--- src/rtl/mem_arb_pkg.sv ---
// mem_arb_pkg: shared FSM state and bus-owner encodings for the memory arbiter
package mem_arb_pkg;
    typedef enum logic [1:0] {IDLE, REQ, WAIT, DONE} state_t;
    typedef enum logic {OWN_I, OWN_D} owner_t;
endpackage

--- src/rtl/arb_starve_cnt.sv ---
// arb_starve_cnt: counts data grants taken while fetch waits; at_max forces a fetch grant
module arb_starve_cnt #(
    parameter int STARVE_MAX = 4
) (
    input  logic clk,
    input  logic reset,
    input  logic idle,
    input  logic grant_d,
    input  logic grant_i,
    input  logic i_req,
    output logic at_max
);
    localparam int CW = $clog2(STARVE_MAX + 2);
    logic [CW-1:0] cnt;
    assign at_max = cnt == CW'(STARVE_MAX);
    always_ff @(posedge clk or negedge reset) begin
        if (!reset)
            cnt <= '0;
        else if (grant_i || (idle && !i_req))
            cnt <= '0;
        else if (grant_d && !at_max)
            cnt <= cnt + 1'b1;
    end
endmodule

--- src/rtl/mem_arb.sv ---
// mem_arb: two-requester (fetch/data) arbiter for a single shared memory port
module mem_arb
    import mem_arb_pkg::*;
#(
    parameter int STARVE_MAX = 4,
    parameter int AW         = 32
) (
    input  logic          clk,
    input  logic          reset,
    input  logic          i_req,
    input  logic [AW-1:0] i_addr,
    output logic          i_ack,
    output logic [31:0]   i_rdata,
    input  logic          d_req,
    input  logic          d_we,
    input  logic [AW-1:0] d_addr,
    input  logic [31:0]   d_wdata,
    input  logic [3:0]    d_byteen,
    output logic          d_ack,
    output logic [31:0]   d_rdata,
    output logic          mem_req,
    output logic          mem_we,
    output logic [AW-1:0] mem_addr,
    output logic [31:0]   mem_wdata,
    output logic [3:0]    mem_byteen,
    input  logic          mem_gnt,
    input  logic          mem_rvalid,
    input  logic [31:0]   mem_rdata,
    output logic          busy
);
    state_t state, state_nx;
    owner_t owner;
    logic   we, grant, own_d, at_max;
    assign grant = state == IDLE && (i_req || d_req);
    assign own_d = d_req && !(i_req && at_max);
    arb_starve_cnt #(.STARVE_MAX(STARVE_MAX)) u_starve (
        .clk     (clk),
        .reset   (reset),
        .idle    (state == IDLE),
        .grant_d (grant && own_d),
        .grant_i (grant && !own_d),
        .i_req   (i_req),
        .at_max  (at_max)
    );
    always_ff @(posedge clk or negedge reset) begin
        if (!reset)
            state <= IDLE;
        else
            state <= state_nx;
    end
    always_comb begin
        state_nx = state;
        case (state)
            IDLE:    state_nx = (i_req || d_req) ? REQ : IDLE;
            REQ:     state_nx = mem_gnt ? WAIT : REQ;
            WAIT:    state_nx = mem_rvalid ? DONE : WAIT;
            default: state_nx = IDLE;
        endcase
        mem_req = state == REQ;
        mem_we  = we && mem_req;
        busy    = state != IDLE;
        i_ack   = state == DONE && owner == OWN_I;
        d_ack   = state == DONE && owner == OWN_D;
    end
    // request fields are captured once at grant; the port sees only these registers
    always_ff @(posedge clk or negedge reset) begin
        if (!reset) begin
            owner      <= OWN_I;
            we         <= 1'b0;
            mem_addr   <= '0;
            mem_wdata  <= '0;
            mem_byteen <= '0;
            i_rdata    <= '0;
            d_rdata    <= '0;
        end else begin
            if (grant) begin
                owner      <= own_d ? OWN_D : OWN_I;
                we         <= own_d && d_we;
                mem_addr   <= own_d ? d_addr : i_addr;
                mem_wdata  <= own_d ? d_wdata : '0;
                mem_byteen <= (own_d && d_we) ? d_byteen : 4'b0000;
            end
            if (state == WAIT && mem_rvalid && !we) begin
                if (owner == OWN_D)
                    d_rdata <= mem_rdata;
                else
                    i_rdata <= mem_rdata;
            end
        end
    end
endmodule

--- config.mk ---
export PLATFORM = ihp-sg13g2
export DESIGN_NAME = mem_arb
export DESIGN_NICKNAME = d
export VERILOG_FILES = /design/src/rtl/mem_arb_pkg.sv /design/src/rtl/arb_starve_cnt.sv /design/src/rtl/mem_arb.sv
export SDC_FILE = /design/constraint.sdc
export NUM_CORES = 1
export LEC_CHECK = 0
export ABC_AREA = 1
export BUFFER_PORTS_ARGS = -buffer_cell sg13g2_buf_4
export CAP_MARGIN = 20
export CORE_ASPECT_RATIO = 0.6
export CORE_UTILIZATION = 45
export CTS_CLUSTER_DIAMETER = 150
export DETAILED_ROUTE_END_ITERATION = 10
export PLACE_DENSITY = 0.75
export REMOVE_ABC_BUFFERS = 1
export SLEW_MARGIN = 40
export SYNTH_ARGS = -nofsm -noshare
export SYNTH_HDL_FRONTEND = slang
export SYNTH_SLANG_ARGS = --single-unit
--- constraint.sdc ---
create_clock -name clk -period 1.2 [get_ports clk]
set_clock_uncertainty 0.05 [all_clocks]
set_input_delay 0.06 -clock clk [delete_from_list [all_inputs] [get_ports clk]]
set_output_delay 0.06 -clock clk [all_outputs]
set_load 0.005 [all_outputs]
After elaboration in Yosys (flattened, before gate mapping)
Index checks and enable logic that the tools add are counted.

Register bits: 139. Input bits: 139. Output and inout port bits: 137. Logic and storage cells: 50.

Add/subtract/negate cells: 1. Equality and inequality tests: 4. Mux-type cells: 10. Bitwise logic cells: 1. Reductions and logical operators: 25.

Operator list (number): 32-bit 2-to-1 mux (2); 1-bit logical AND (13); 3-bit 2-to-1 mux (2); 2-bit one-hot mux with 3 select lines (1); 1-bit zero test (5); 2-bit == test (second input constant) (2); 4-bit 2-to-1 mux (1); 2-bit AND reduction (2); 2-bit nonzero test (2); 3-bit by 1-bit adder with 3-bit output (second input constant) (1); 3-bit == test (second input constant) (1); 1-bit 2-to-1 mux (3); 2-bit by 1-bit == test with 1-bit output (second input constant) (1); 2-bit zero test (1); 1-bit logical OR (2); 2-bit 2-to-1 mux (1); 1-bit inverter (1).

Depth between registers and ports, before layout
Gate-level depths: netlist of run 1.

Word-level depth: 8. Depth in mapped cells: 9. Gate-level depth less buffers: 7.

Cells and area by module
Synthesis of run 1 repeated with hierarchy kept, for this count alone.

Cell total of the unflattened synthesis: 724. Area, all modules: 11405.3 µm².

By module, submodules not included: mem_arb (times used 1, cells an instance 705, area each 11104.1 µm², sequential area each 6662.5 µm²); arb_starve_cnt (times used 1, cells an instance 19, area each 301.2 µm², sequential area each 147.0 µm²).

Worst setup path after synthesis of run 1
OpenSTA, ideal clock, no wires.

Path type: register -> register. Start point: register state[0]. End point: register mem_wdata[10]. Library setup time: 0.126 ns. Data arrival time: 0.780 ns. Required time: 1.024 ns. Setup slack: 0.244 ns. Cell stages (with the launch flop): 9. Buffers on the path: 3. Period minus slack after synthesis: 0.956 ns. Cells stage by stage: dfrbpq_1 -> nor2_2 -> inv_4 -> nor2_2 -> buf_8 -> nand2_2 -> buf_8 -> buf_8 -> o21ai_1.

Cells in the longest elaborated chain, start to end: 2.

RTL lines: start: declaration (RTL line mem_arb.sv:31) `state_t state, state_nx;`; start signal: assignment (RTL line mem_arb.sv:49) `state <= state_nx;`; 2-bit zero test (RTL line mem_arb.sv:34) `assign grant = state == IDLE && (i_req || d_req);`; 1-bit logical AND (RTL line mem_arb.sv:34); end signal: assignment (RTL line mem_arb.sv:80) `mem_wdata <= own_d ? d_wdata : '0;`; end: declaration (RTL line mem_arb.sv:24) `output logic [31:0] mem_wdata,`.

No other way between the ends. A chain may end at the register's enable or synchronous reset.

Worst setup path in the final report of run 1
Start point: register state[0]. End point: register i_rdata[18].

Cells in the longest elaborated chain, start to end: 4.

RTL lines: 2-bit == test (RTL line mem_arb.sv:83) `if (state == WAIT && mem_rvalid && !we) begin`; 1-bit logical AND (2 in a row) (RTL line mem_arb.sv:83); 2-bit AND reduction (no line); end signal: assignment (RTL line mem_arb.sv:87) `i_rdata <= mem_rdata;`; end: declaration (RTL line mem_arb.sv:13) `output logic [31:0] i_rdata,`.

No other way between the ends.

==> results of run 1 <==
## flip-flops by register name (all words and copies together) (netlist names), 2 cells and up
signal        flops
mem_wdata        32
mem_byteen        4
mem_addr         32
d_rdata          32
i_rdata          32
state             2
u_starve.cnt      3
## logic make-up after synthesis
kind of cell,count (synthesis),share of synthesized area
compound gates,103,0.0822
xor+xnor,1,0.00127
buf+inv,177,0.120
flops,139,0.595
simple gates,294,0.201
## final cells by class
class,instances,area share
timing repair buffer,513,0.367
multi-input combinational,398,0.167
clock inverter,11,0.00306
inverter,136,0.0386
sequential,139,0.348
clock buffer,49,0.0768
## how the worst max path moves through the flow
stage / start / end
floorplan: state[0] / i_rdata[0]
global placement: u_starve.cnt[0] / mem_addr[5]
detailed placement: state[0] / mem_wdata[0]
CTS: state[0] / i_rdata[8]
global route: state[1] / mem_wdata[21]
finish: state[0] / i_rdata[18]
## metal layers
| layer | wire, um | share of wire | track usage |
|---|---|---|---|
| Metal2 | 19000 | 0.55 | 0.315 |
| Metal3 | 14200 | 0.41 | 0.177 |
| Metal4 | 1580 | 0.045 | 0.00568 |
| Metal5 | 0 | 0 | 0 |
## what timing repair did
item / 4_1_cts / 5_1_grt
endpoints found under the hold margin: 141 / 0
gates resized for setup: 0 / 18
hold buffers: 138 / 0
setup buffers: 0 / 6
setup endpoints to repair: 0 / 112
## cell usage in the layout, fill, tap and decap left out
cell and count:
sg13g2_buf_4 288, sg13g2_nand2_1 204, sg13g2_inv_1 144, sg13g2_dlygate4sd3_1 138
sg13g2_dfrbpq_1 137, sg13g2_o21ai_1 100, sg13g2_nand3_1 68, sg13g2_buf_1 63
sg13g2_buf_8 38, sg13g2_buf_2 19, sg13g2_buf_16 16, sg13g2_nor2_1 5
sg13g2_nand2_2 4, sg13g2_nand4_1 4, sg13g2_nor2_2 3, sg13g2_inv_4 3
sg13g2_nand2b_1 3, sg13g2_nor3_1 3, sg13g2_a21oi_1 2, sg13g2_dfrbpq_2 2
sg13g2_a21oi_2 1, sg13g2_xor2_1 1
## stage by stage
step	cell area (um^2)	setup WS [ns]	setup TNS, ns
after floorplan	10800	-0.473	-54.57
after global placement	15600	0.0802	0
after detailed placement	15600	0.0176	0
after CTS	19500	0.00143	0
after global routing	19600	0.00285	0
final	19600	0.0711	0
## report_power, final
part,switching (uW),internal (uW)
logic,2360,3160
clock network,1690,3970
registers,801,9000
total,4850,16100
## worst min-delay path, delay by kind of cell
kind            cells  cell delay, ns
buf+inv             3            0.47
compound gates      1            0.05
==> impl.org, run 1 <==
** Yosys
- Synthesized cell area :: 11400 um^2
- For this run, the number of Yosys warnings is 1.
- Most instantiated flip-flop cell in the synthesis netlist :: sg13g2_dfrbpq_1
- Yosys instantiated no cell more often than sg13g2_nand2_1.
- The number of different library cells used by synthesis comes to 19.
- Top cells by area in the synthesized netlist :: sg13g2_dfrbpq_1 (60%), sg13g2_nand2_1 (13%), sg13g2_o21ai_1 (7.9%)
- Average cell area after synthesis :: 16.0 um^2
- Number of flip-flops and latches in the synthesized netlist :: 139
- Post-synthesis cell type with the largest combined area :: sg13g2_dfrbpq_1
- Sorting the synthesized cells by how often they occur yields sg13g2_nand2_1 (206), sg13g2_dfrbpq_1 (139), sg13g2_inv_1 (133).
- Sequential element share of the synthesized area :: 0.595
- Of the post-synthesis cell area, the dominant cell type holds 0.595.
- Synthesized instance count :: 714

** Clocking
- After clock tree synthesis, the clock-pin slew on the worst setup and hold paths is 0.03 ns.
- The H-tree generated during clock tree synthesis spans 5 levels.
- The clock passes through at most 3 buffers.
- Buffers inserted during clock tree synthesis total 49.
- TritonCTS built the clock tree.
- Insertion delay to the later sink of the worst-skew pair :: 0.36 ns
- The cell sitting at the root of the clock tree is a sg13g2_buf_8.
- CTS Sinks :: 139

** Power
- Dividing total power by cell area gives a power density of 1070 nW/um^2.
- Power, Total :: 21000 uW
- For this design the static power due to leakage is 0.567 uW.
- Max VDD drop :: 19.1 mV

** Worst hold path
- In this run the worst hold path is classified as in -> reg.
- Min-Delay Startpoint :: d_wdata[26]
- Number of cells traversed by the worst hold path :: 4
- The path with the worst hold slack has its endpoint at mem_wdata[26].

** Setup path
- Worst setup path category :: reg -> reg
- Grouping stages by cell kind, the critical path spends the most delay in simple AND/OR/NAND/NOR gates.
- R2R Setup Slk :: 0.07 ns
- STA classifies the critical path endpoint as a flop.
- CP cell instances :: inv_4 -> nand3_1 -> nor2_2 -> nand2_2 -> buf_2 -> buf_2 -> o21ai_1
- Worst endpoint data arrival time :: 1.29 ns
- In this design, the critical path's most frequently occurring cell is sg13g2_buf_2.
- CP max FO :: 8
- The endpoint identified for the worst register-to-register timing path is i_rdata[18].
- The critical path runs through a total of 7 cells.
- R2r worst-path depth :: 7
- Worst endpoint required time :: 1.36 ns
- Launch point of the worst reg-to-reg path :: state[0]
- Critical path startpoint category :: flop
- Cell at the slowest stage of the critical path :: sg13g2_dfrbpq_2
- The largest single stage delay on the critical path is 0.20 ns.
- The critical path contains buffers and inverters numbering 3 combined.

** Die
- For this configuration, the core starts out at a cell density of 0.460.
- The floorplan step set the die height to 159 um.
- # Taps :: 0
- Chip width :: 241 um
- 276 I/O pins were placed.
- In this run the standard cell core region covers 24900 um^2.
- Row generation in the floorplan step produced 32 rows.
- Die Area :: 38200 um^2

** GRT
- Entering global routing, the biggest net connects 17 pins.
- Overflow after GRT :: 0
- The number of global-route vias before repair came to 7033.
- The first global-routing pass estimated 53100 um of wire.
- Initial antenna violation count :: 0
- Global router's overall resource usage :: 0.121

** Routing
- For this block, the routed nets add up to 34800 um of wire.
- Initial DRC Count :: 448
- Once detail routing completed, the nets flagged for antenna violations numbered 0.
- Remaining design rule violation count :: 0
- Dividing the detail-routed via count by the number of cells gives 5.37.
- The final route contains 6691 vias.
- WL/cell :: 28.0 um
- Number of search-and-repair iterations in the first detailed-routing pass :: 4

** Final layout
- Ratio of cells with drive above 1 in the final layout :: 0.300
- In the final layout, the multi-input gates occupy 3260 um^2.
- In the final design database the tool counted 1376 nets.
- Measured on the finished design, the core utilization comes to 0.788.
- Area Growth Syn to Fin :: 71.1%
- Non-filler cells, final :: 1246
- Number of filler cells placed in the layout :: 889
- Antenna diodes :: 0
- Sequential cell area :: 6810 um^2

** Status
- The run finished, with violations left.
- The final reports fail on max-fanout violations.

** Placement
- Buffers placed on the I/O ports in this run total 275.
- Placer's final routability congestion estimate :: 0.583
- Post-DP HPWL :: 23800 um
- # placed instances :: 1042

** Timing
- For the pin with the worst max-slew slack, the measured transition is 0.258 ns.
- The final count of pins violating max slew is 0.
- Post-route clock period utilization :: 0.941
- Worst Hold Margin :: 0.212 ns
- Shortest clock period the worst path allows after layout :: 1.13 ns
- Setup-violating endpoint count in the final report :: 0
- The hold violation count in the final report was 0.
- Measured against its own limit, the worst slew margin works out to 0.897.
- The number of max-fanout violations in the final report came to 1.
- Highest attainable clock frequency :: 886 MHz
- Setup repair after global routing left no endpoint under its margin.

** Job
- Reported max-cap violation count :: 0
No activity file was read; power rests on OpenSTA's default activity.
==> run 2, diff against run 1 <==
CORE_MARGIN = 20   (was default)
==> run 2 against run 1 <==
  * The run still ends with max-fanout violations unresolved
  * Critical path depth is 2 higher
  * Sequential power hardly changed
  * Register-to-register slack worse by 0.04 ns
  * Hold slack worse by 0.011 ns
  * Clock power hardly changed
  * Non-clock buffer count is 5 higher
  * Fmax is 3.2% lower
  * Count of clock-buffer cells in the layout stayed put
==> impl.org, run 2 (same netlist as run 1, synthesis figures left out) <==
** Status
- The run finished, with violations left.
- The checks that failed: max-fanout violations.

** Placement
- Post-DP HPWL :: 24700 um
- DP Worst Slack :: 0.0224 ns
- At the end of routability-driven placement, the weighted congestion stood at 0.608.
- PortBufs :: 275

** Timing
- Setup WS post-layout :: 0.0334 ns
- Post-route clock period utilization :: 0.972
- Shortest clock period the worst path allows after layout :: 1.17 ns
- Pins Over Slew Limit :: 0
- Summed over all failing endpoints, the final setup total negative slack is 0 ns.
- Final hold analysis gives a worst-case slack of 0.200 ns.
- Highest attainable clock frequency :: 857 MHz
- Setup violations remaining at the end of the flow were counted as 0.
- Endpoints failing hold :: 0
- Max-fanout violation count :: 1
- At the pin with the least slew margin, the transition time is 0.234 ns.
- Headroom to the max-slew limit :: 0.907

** Routing
- For this block, the routed nets add up to 37100 um of wire.
- After detailed routing, the number of remaining DRC violations is 0.
- In the detailed route, the total length drawn on Metal4 is 1610 um.
- After detailed routing, the average wire length per cell comes to 29.7 um.
- Initial DRC Count :: 492
- Number of search-and-repair iterations in the first detailed-routing pass :: 5
- Antenna-violating nets left :: 0
- Metal3 wire len :: 15100 um
- For this block, the via count after detailed routing is 6897.
- Length of routed wiring on Metal2 :: 20400 um
- Top layer reached by signal wires :: Metal4
- After detailed routing, the number of vias per cell comes to 5.51.

** Clocking
- Number of buffers inserted during clock tree synthesis :: 49
- TritonCTS clock tree :: done
- H-tree lvl count :: 5
- Clock-pin slew was measured on the worst setup and hold paths at 0.03 ns.
- Maximum root-to-sink buffer count :: 3
- CTS root buffer :: sg13g2_buf_8
- The clock drives 139 sinks.
- Insertion delay to the later sink of the worst-skew pair :: 0.36 ns

** GRT
- Largest net degree at the start of global routing :: 17
- The first global-routing pass estimated 54800 um of wire.
- Summed over all layers, the global routing overflow is 0.
- Initial antenna violation count :: 0
- The number of global-route vias before repair came to 7089.
- Global router's overall resource usage :: 0.122

** Setup path
- Type of element capturing the critical path :: flop
- For the worst setup path, the data required time is 1.38 ns.
- Data arrives at the worst endpoint at 1.35 ns.
- CP max FO :: 6
- The worst setup path is launched from a flop.
- The worst setup path is of the reg -> reg kind.

** Die
- The core region is 24100 um^2.
- The die covers 40200 um^2.
- Chip width :: 246 um
- Die H :: 164 um
- For this configuration, the core starts out at a cell density of 0.475.
- Num rows :: 31
- I/O pin cnt :: 276
- The flow inserted 0 tap cells.

** Power
- Across the VDD grid, the largest voltage drop is 13.4 mV.
- Leak pwr :: 0.519 uW
- Power, Total :: 21200 uW
- For this design the ratio of total power to cell area is 1080 nW/um^2.

** Final layout
- Antenna diodes :: 0
- # nets final :: 1381
- Ratio of cells with drive above 1 in the final layout :: 0.301
- Commonest non-fill, non-tap cell in the layout :: sg13g2_buf_4
- Area Growth Syn to Fin :: 71.3%
- For this run, the share of the core covered by cells in the final layout is 0.814.
- Leading cell types in the layout, fill and taps excluded :: sg13g2_buf_4 (286), sg13g2_nand2_1 (204), sg13g2_inv_1 (144)

** Job
- The tool flagged a number of max-cap violations equal to 0.

** Worst hold path
- Worst hold path type :: in -> reg
## run 2: cell types whose count changed in the layout (fill, tap and decap cells not counted), sizes merged
cell and change:
buf +5
## run 2: what timing repair did
item,in CTS,in global routing
setup buffers,0,12
endpoints found under the hold margin,149,0
gates resized for setup,0,11
hold buffers,138,0
endpoints found under the setup margin,0,73
## run 2: stage by stage
stage	area [um^2]	instances
floorplan	10800	673
global placement	15600	1040
detailed placement	15600	1041
CTS	19500	1239
global route	19600	1251
finish	19600	1251
## run 2: path summary, 6_finish.rpt
path                                   from            end  slack, ns  cells past startpoint
worst max-delay path               state[0]  mem_wdata[25]       0.03                      9
worst min-delay path             d_wdata[3]   mem_wdata[3]       0.20                      4
worst max register to register     state[0]  mem_wdata[25]       0.03                      9
worst min register to register  i_rdata[26]    i_rdata[26]       0.24                      2
max in group asynchronous             reset   mem_addr[19]       0.32                      4
min in group asynchronous             reset    i_rdata[18]       0.25                      2
## run 2: area by class of cell
class                           instances  area, um^2
Timing Repair Buffer                  518        7200
Clock inverter                         11        59.9
Sequential cell                       139        6810
Inverter                              136         757
Multi-Input combinational cell        398        3270
Clock buffer                           49        1500
Fill cell                             827        4480
## run 2: worst max-delay path, cell delays in order (launching register included)
cell and delay, ns:
sg13g2_dfrbpq_1 0.21, sg13g2_nor2_2 0.11, sg13g2_inv_4 0.05, sg13g2_nor2_2 0.09, sg13g2_buf_2 0.12, sg13g2_inv_4 0.04, sg13g2_buf_4 0.09, sg13g2_buf_1 0.11
sg13g2_nand2_1 0.09, sg13g2_o21ai_1 0.08
## run 2: where the power goes
group          switching [uW]  total [uW]  internal, uW
combinational            2470        5670          3200
clock                    1710        5680          3970
sequential                829        9830          9000
## run 2: per-layer routing
metal	global-route usage	vias to the layer above
Metal5	0	-
Metal4	0.00818	0
Metal3	0.175	217
Metal2	0.325	3293
Metal1	-	3387
==> run 3, diff against run 2 <==
PLACE_DENSITY = 0.83   (was 0.75)
SETUP_SLACK_MARGIN = 0.4   (was default)
SLEW_MARGIN = 20   (was 40)
==> run 3 against run 2 <==
  * The flow finishes with violations (max-fanout violations, negative setup slack)
  * Count of clock-buffer cells in the layout stayed put
  * Final cell count is 8.1% higher
  * Setup slack worse by 0.17 ns
  * Sequential share of layout area is 4.7 points lower
  * Core utilization is 15 points higher
  * Design area is 19% higher
  * Register-to-register slack worse by 0.17 ns
  * Critical endpoint is now state[0]
  * Highest routed layer is now Metal5
==> impl.org, run 3 (same netlist as run 1, synthesis figures left out) <==
** Status
- The run finished, with violations left.
- The checks that failed: max-fanout violations, negative setup slack.

** Final layout
- For this run, the number of standard cells in the final layout without fillers is 1352.
- Ratio of cells with drive above 1 in the final layout :: 0.488
- The repair_antennas step left the layout with diodes totalling 0.
- Area Growth Syn to Fin :: 104%
- Leading cell types in the layout, fill and taps excluded :: sg13g2_buf_4 (273), sg13g2_inv_1 (142), sg13g2_dlygate4sd3_1 (139)
- After the last flow step, the layout net total stands at 1482.
- For this run, the share of the core covered by cells in the final layout is 0.968.
- Number of filler cells placed in the layout :: 268
- Commonest non-fill, non-tap cell in the layout :: sg13g2_buf_4
- Sequential cell area :: 7010 um^2
- Combined area of the multi-input logic cells :: 3670 um^2

** Setup path
- Endpoint of the lowest-slack register-to-register path :: state[0]
- STA classifies the critical path endpoint as a flop.
- Counting cells, the worst reg-to-reg path comes to 11.
- STA classifies the critical path startpoint as a flop.
- Data on the critical path is required at its endpoint by 1.36 ns.
- Worst endpoint data arrival time :: 1.49 ns
- The worst register-to-register path begins at state[0].
- Worst setup path category :: reg -> reg
- Of all nets on the critical path, the largest fanout is 3.
- R2R Setup Slk :: -0.13 ns

** Placement
- PortBufs :: 275
- # placed instances :: 1049
- Placer's final routability congestion estimate :: 0.608
- After legalization and detailed placement, the total HPWL measured 25200 um.

** Worst hold path
- Worst hold path type :: in -> async

** Routing
- For this block, the via count after detailed routing is 9016.
- Dividing the detail-routed via count by the number of cells gives 6.67.
- The detail route stage leaves a number of antenna-violating nets equal to 0.
- Before antenna repair, the detailed router went through 5 iterations.
- After detailed routing, the total wire length is 59400 um.
- After detailed routing, the average wire length per cell comes to 43.9 um.
- For this run, design rule violations remaining after detail routing come to 0.
- For this block, the initial DRC count from the detailed router was 1000.

** Timing
- The hold violation count in the final report was 0.
- In the finished design, the share of the clock period the worst path needs comes to 1.11.
- Setup repair after global routing could not meet its margin everywhere.
- Shortest clock period the worst path allows after layout :: 1.33 ns
- At the pin with the least slew margin, the transition time is 0.309 ns.
- After layout, the worst setup slack is -0.133 ns.
- The number of max-fanout violations in the final report is 1.
- Final TNS setup :: -1.59 ns
- Headroom to the max-slew limit :: 0.877
- Setup violations remaining at the end of the flow were counted as 44.
- Highest attainable clock frequency :: 750 MHz
- The final count of pins violating max slew is 0.

** Clocking
- The number of clock buffers added by TritonCTS is 49.
- CTS root buffer :: sg13g2_buf_8
- TritonCTS clock tree :: done
- H-tree lvl count :: 5
- The tree built by TritonCTS fans out to 139 sinks.
- Post-CTS clock slew at the launch and capture registers of the worst setup and hold paths :: 0.03 ns
- Maximum root-to-sink buffer count :: 3
- The clock reaches the later pin of the worst-skew pair after 0.37 ns.

** Die
- Die Area :: 40200 um^2
- For this configuration, the core starts out at a cell density of 0.475.
- The region available for standard cell placement spans 24100 um^2.
- I/O pin cnt :: 276
- Die H :: 164 um
- Tap insertion was completed with 0 tapcells.
- Num rows :: 31
- Chip width :: 246 um

** GRT
- Number of global-route vias before repair :: 7922
- Largest net degree at the start of global routing :: 17
- The initial antenna violation count was 0.
- Global router's overall resource usage :: 0.153
- Overflow after GRT :: 0
- The first global-routing pass estimated 68500 um of wire.

** Power
- Of the total power, the clock network draws 0.228.
- Proportion of total power due to net switching :: 0.281
- Logic gate share of total power :: 0.376
- The internal portion of the total power is 19000 uW.
- In this run the static leakage power is 0.442 uW.
- Net Sw Power :: 7400 uW
- In this run the power density over the cells is 1130 nW/um^2.
- Sequential power share :: 0.396
- Max VDD drop :: 16.2 mV

** Job
- Reported max-cap violation count :: 0
## run 3: changes by cell type in the layout (fill, tap and decap cells not counted), sizes merged
cell | before | now
buf | 429 | 529
dlygate4sd3 | 138 | 139
## run 3: final cells by class
cell class / instances / share of cell area
clock buffers: 49 / 0.0645
multi-input cells: 398 / 0.157
repair buffers: 619 / 0.441
clock inverters: 11 / 0.00257
inverters: 136 / 0.0336
flip-flops and latches: 139 / 0.301
## run 3: metal layers
layer   vias up  wire length (um)  global-route usage  part of all wire
Metal2     4483             28500               0.426              0.48
Metal4       41              8760              0.0124              0.15
Metal5        -               322                   0            0.0054
Metal1     3581                 -                   -                 -
Metal3      911             21800               0.205              0.37
## run 3: worst max-delay path by stage
stage,from,to,slack (ns),cells past startpoint
global placement,state[0],mem_addr[24],0.11,7
CTS,state[0],d_rdata[20],0.13,8
floorplan,state[0],i_rdata[0],-0.47,5
finish,state[0],state[0],-0.13,11
detailed placement,state[0],d_rdata[11],0.01,8
global route,state[0],state[0],-0.17,11
## run 3: power groups by stage
stage	Clock [uW]	Combinational (uW)	Sequential, uW
2_1_floorplan	0	1520	9610
3_5_place_dp	0	5160	9780
5_1_grt	6140	10300	10500
4_1_cts	5670	7640	9870
3_3_place_gp	0	5030	9750
6_report	6020	9910	10400
## run 3: timing repair
action	4_1_cts	5_1_grt
pin swaps	70	54
gates resized for setup	219	230
setup endpoints to repair	146	276
endpoints found under the hold margin	140	2
hold buffers	138	1
setup buffers	51	53
## run 3: critical path: stages, from the launching register on
cell and delay (ns):
sg13g2_dfrbpq_2 0.22, sg13g2_inv_4 0.04, sg13g2_nand3_1 0.07, sg13g2_buf_1 0.09, sg13g2_buf_1 0.07, sg13g2_buf_1 0.07, sg13g2_buf_2 0.08, sg13g2_buf_2 0.08
sg13g2_buf_1 0.07, sg13g2_buf_1 0.08, sg13g2_buf_1 0.09, sg13g2_nand3_1 0.16
## run 3: through the flow
stage               hold slack, ns  setup slack (ns)  total power (uW)  instance area, um^2
floorplan                    0.107            -0.473             11100                10800
global placement             0.182             0.112             14800                15700
detailed placement           0.185            0.0107             14900                15700
CTS                         -0.171             0.132             23200                21600
global route                0.0391            -0.167             27000                23300
finish                      0.0353            -0.133             26400                23300
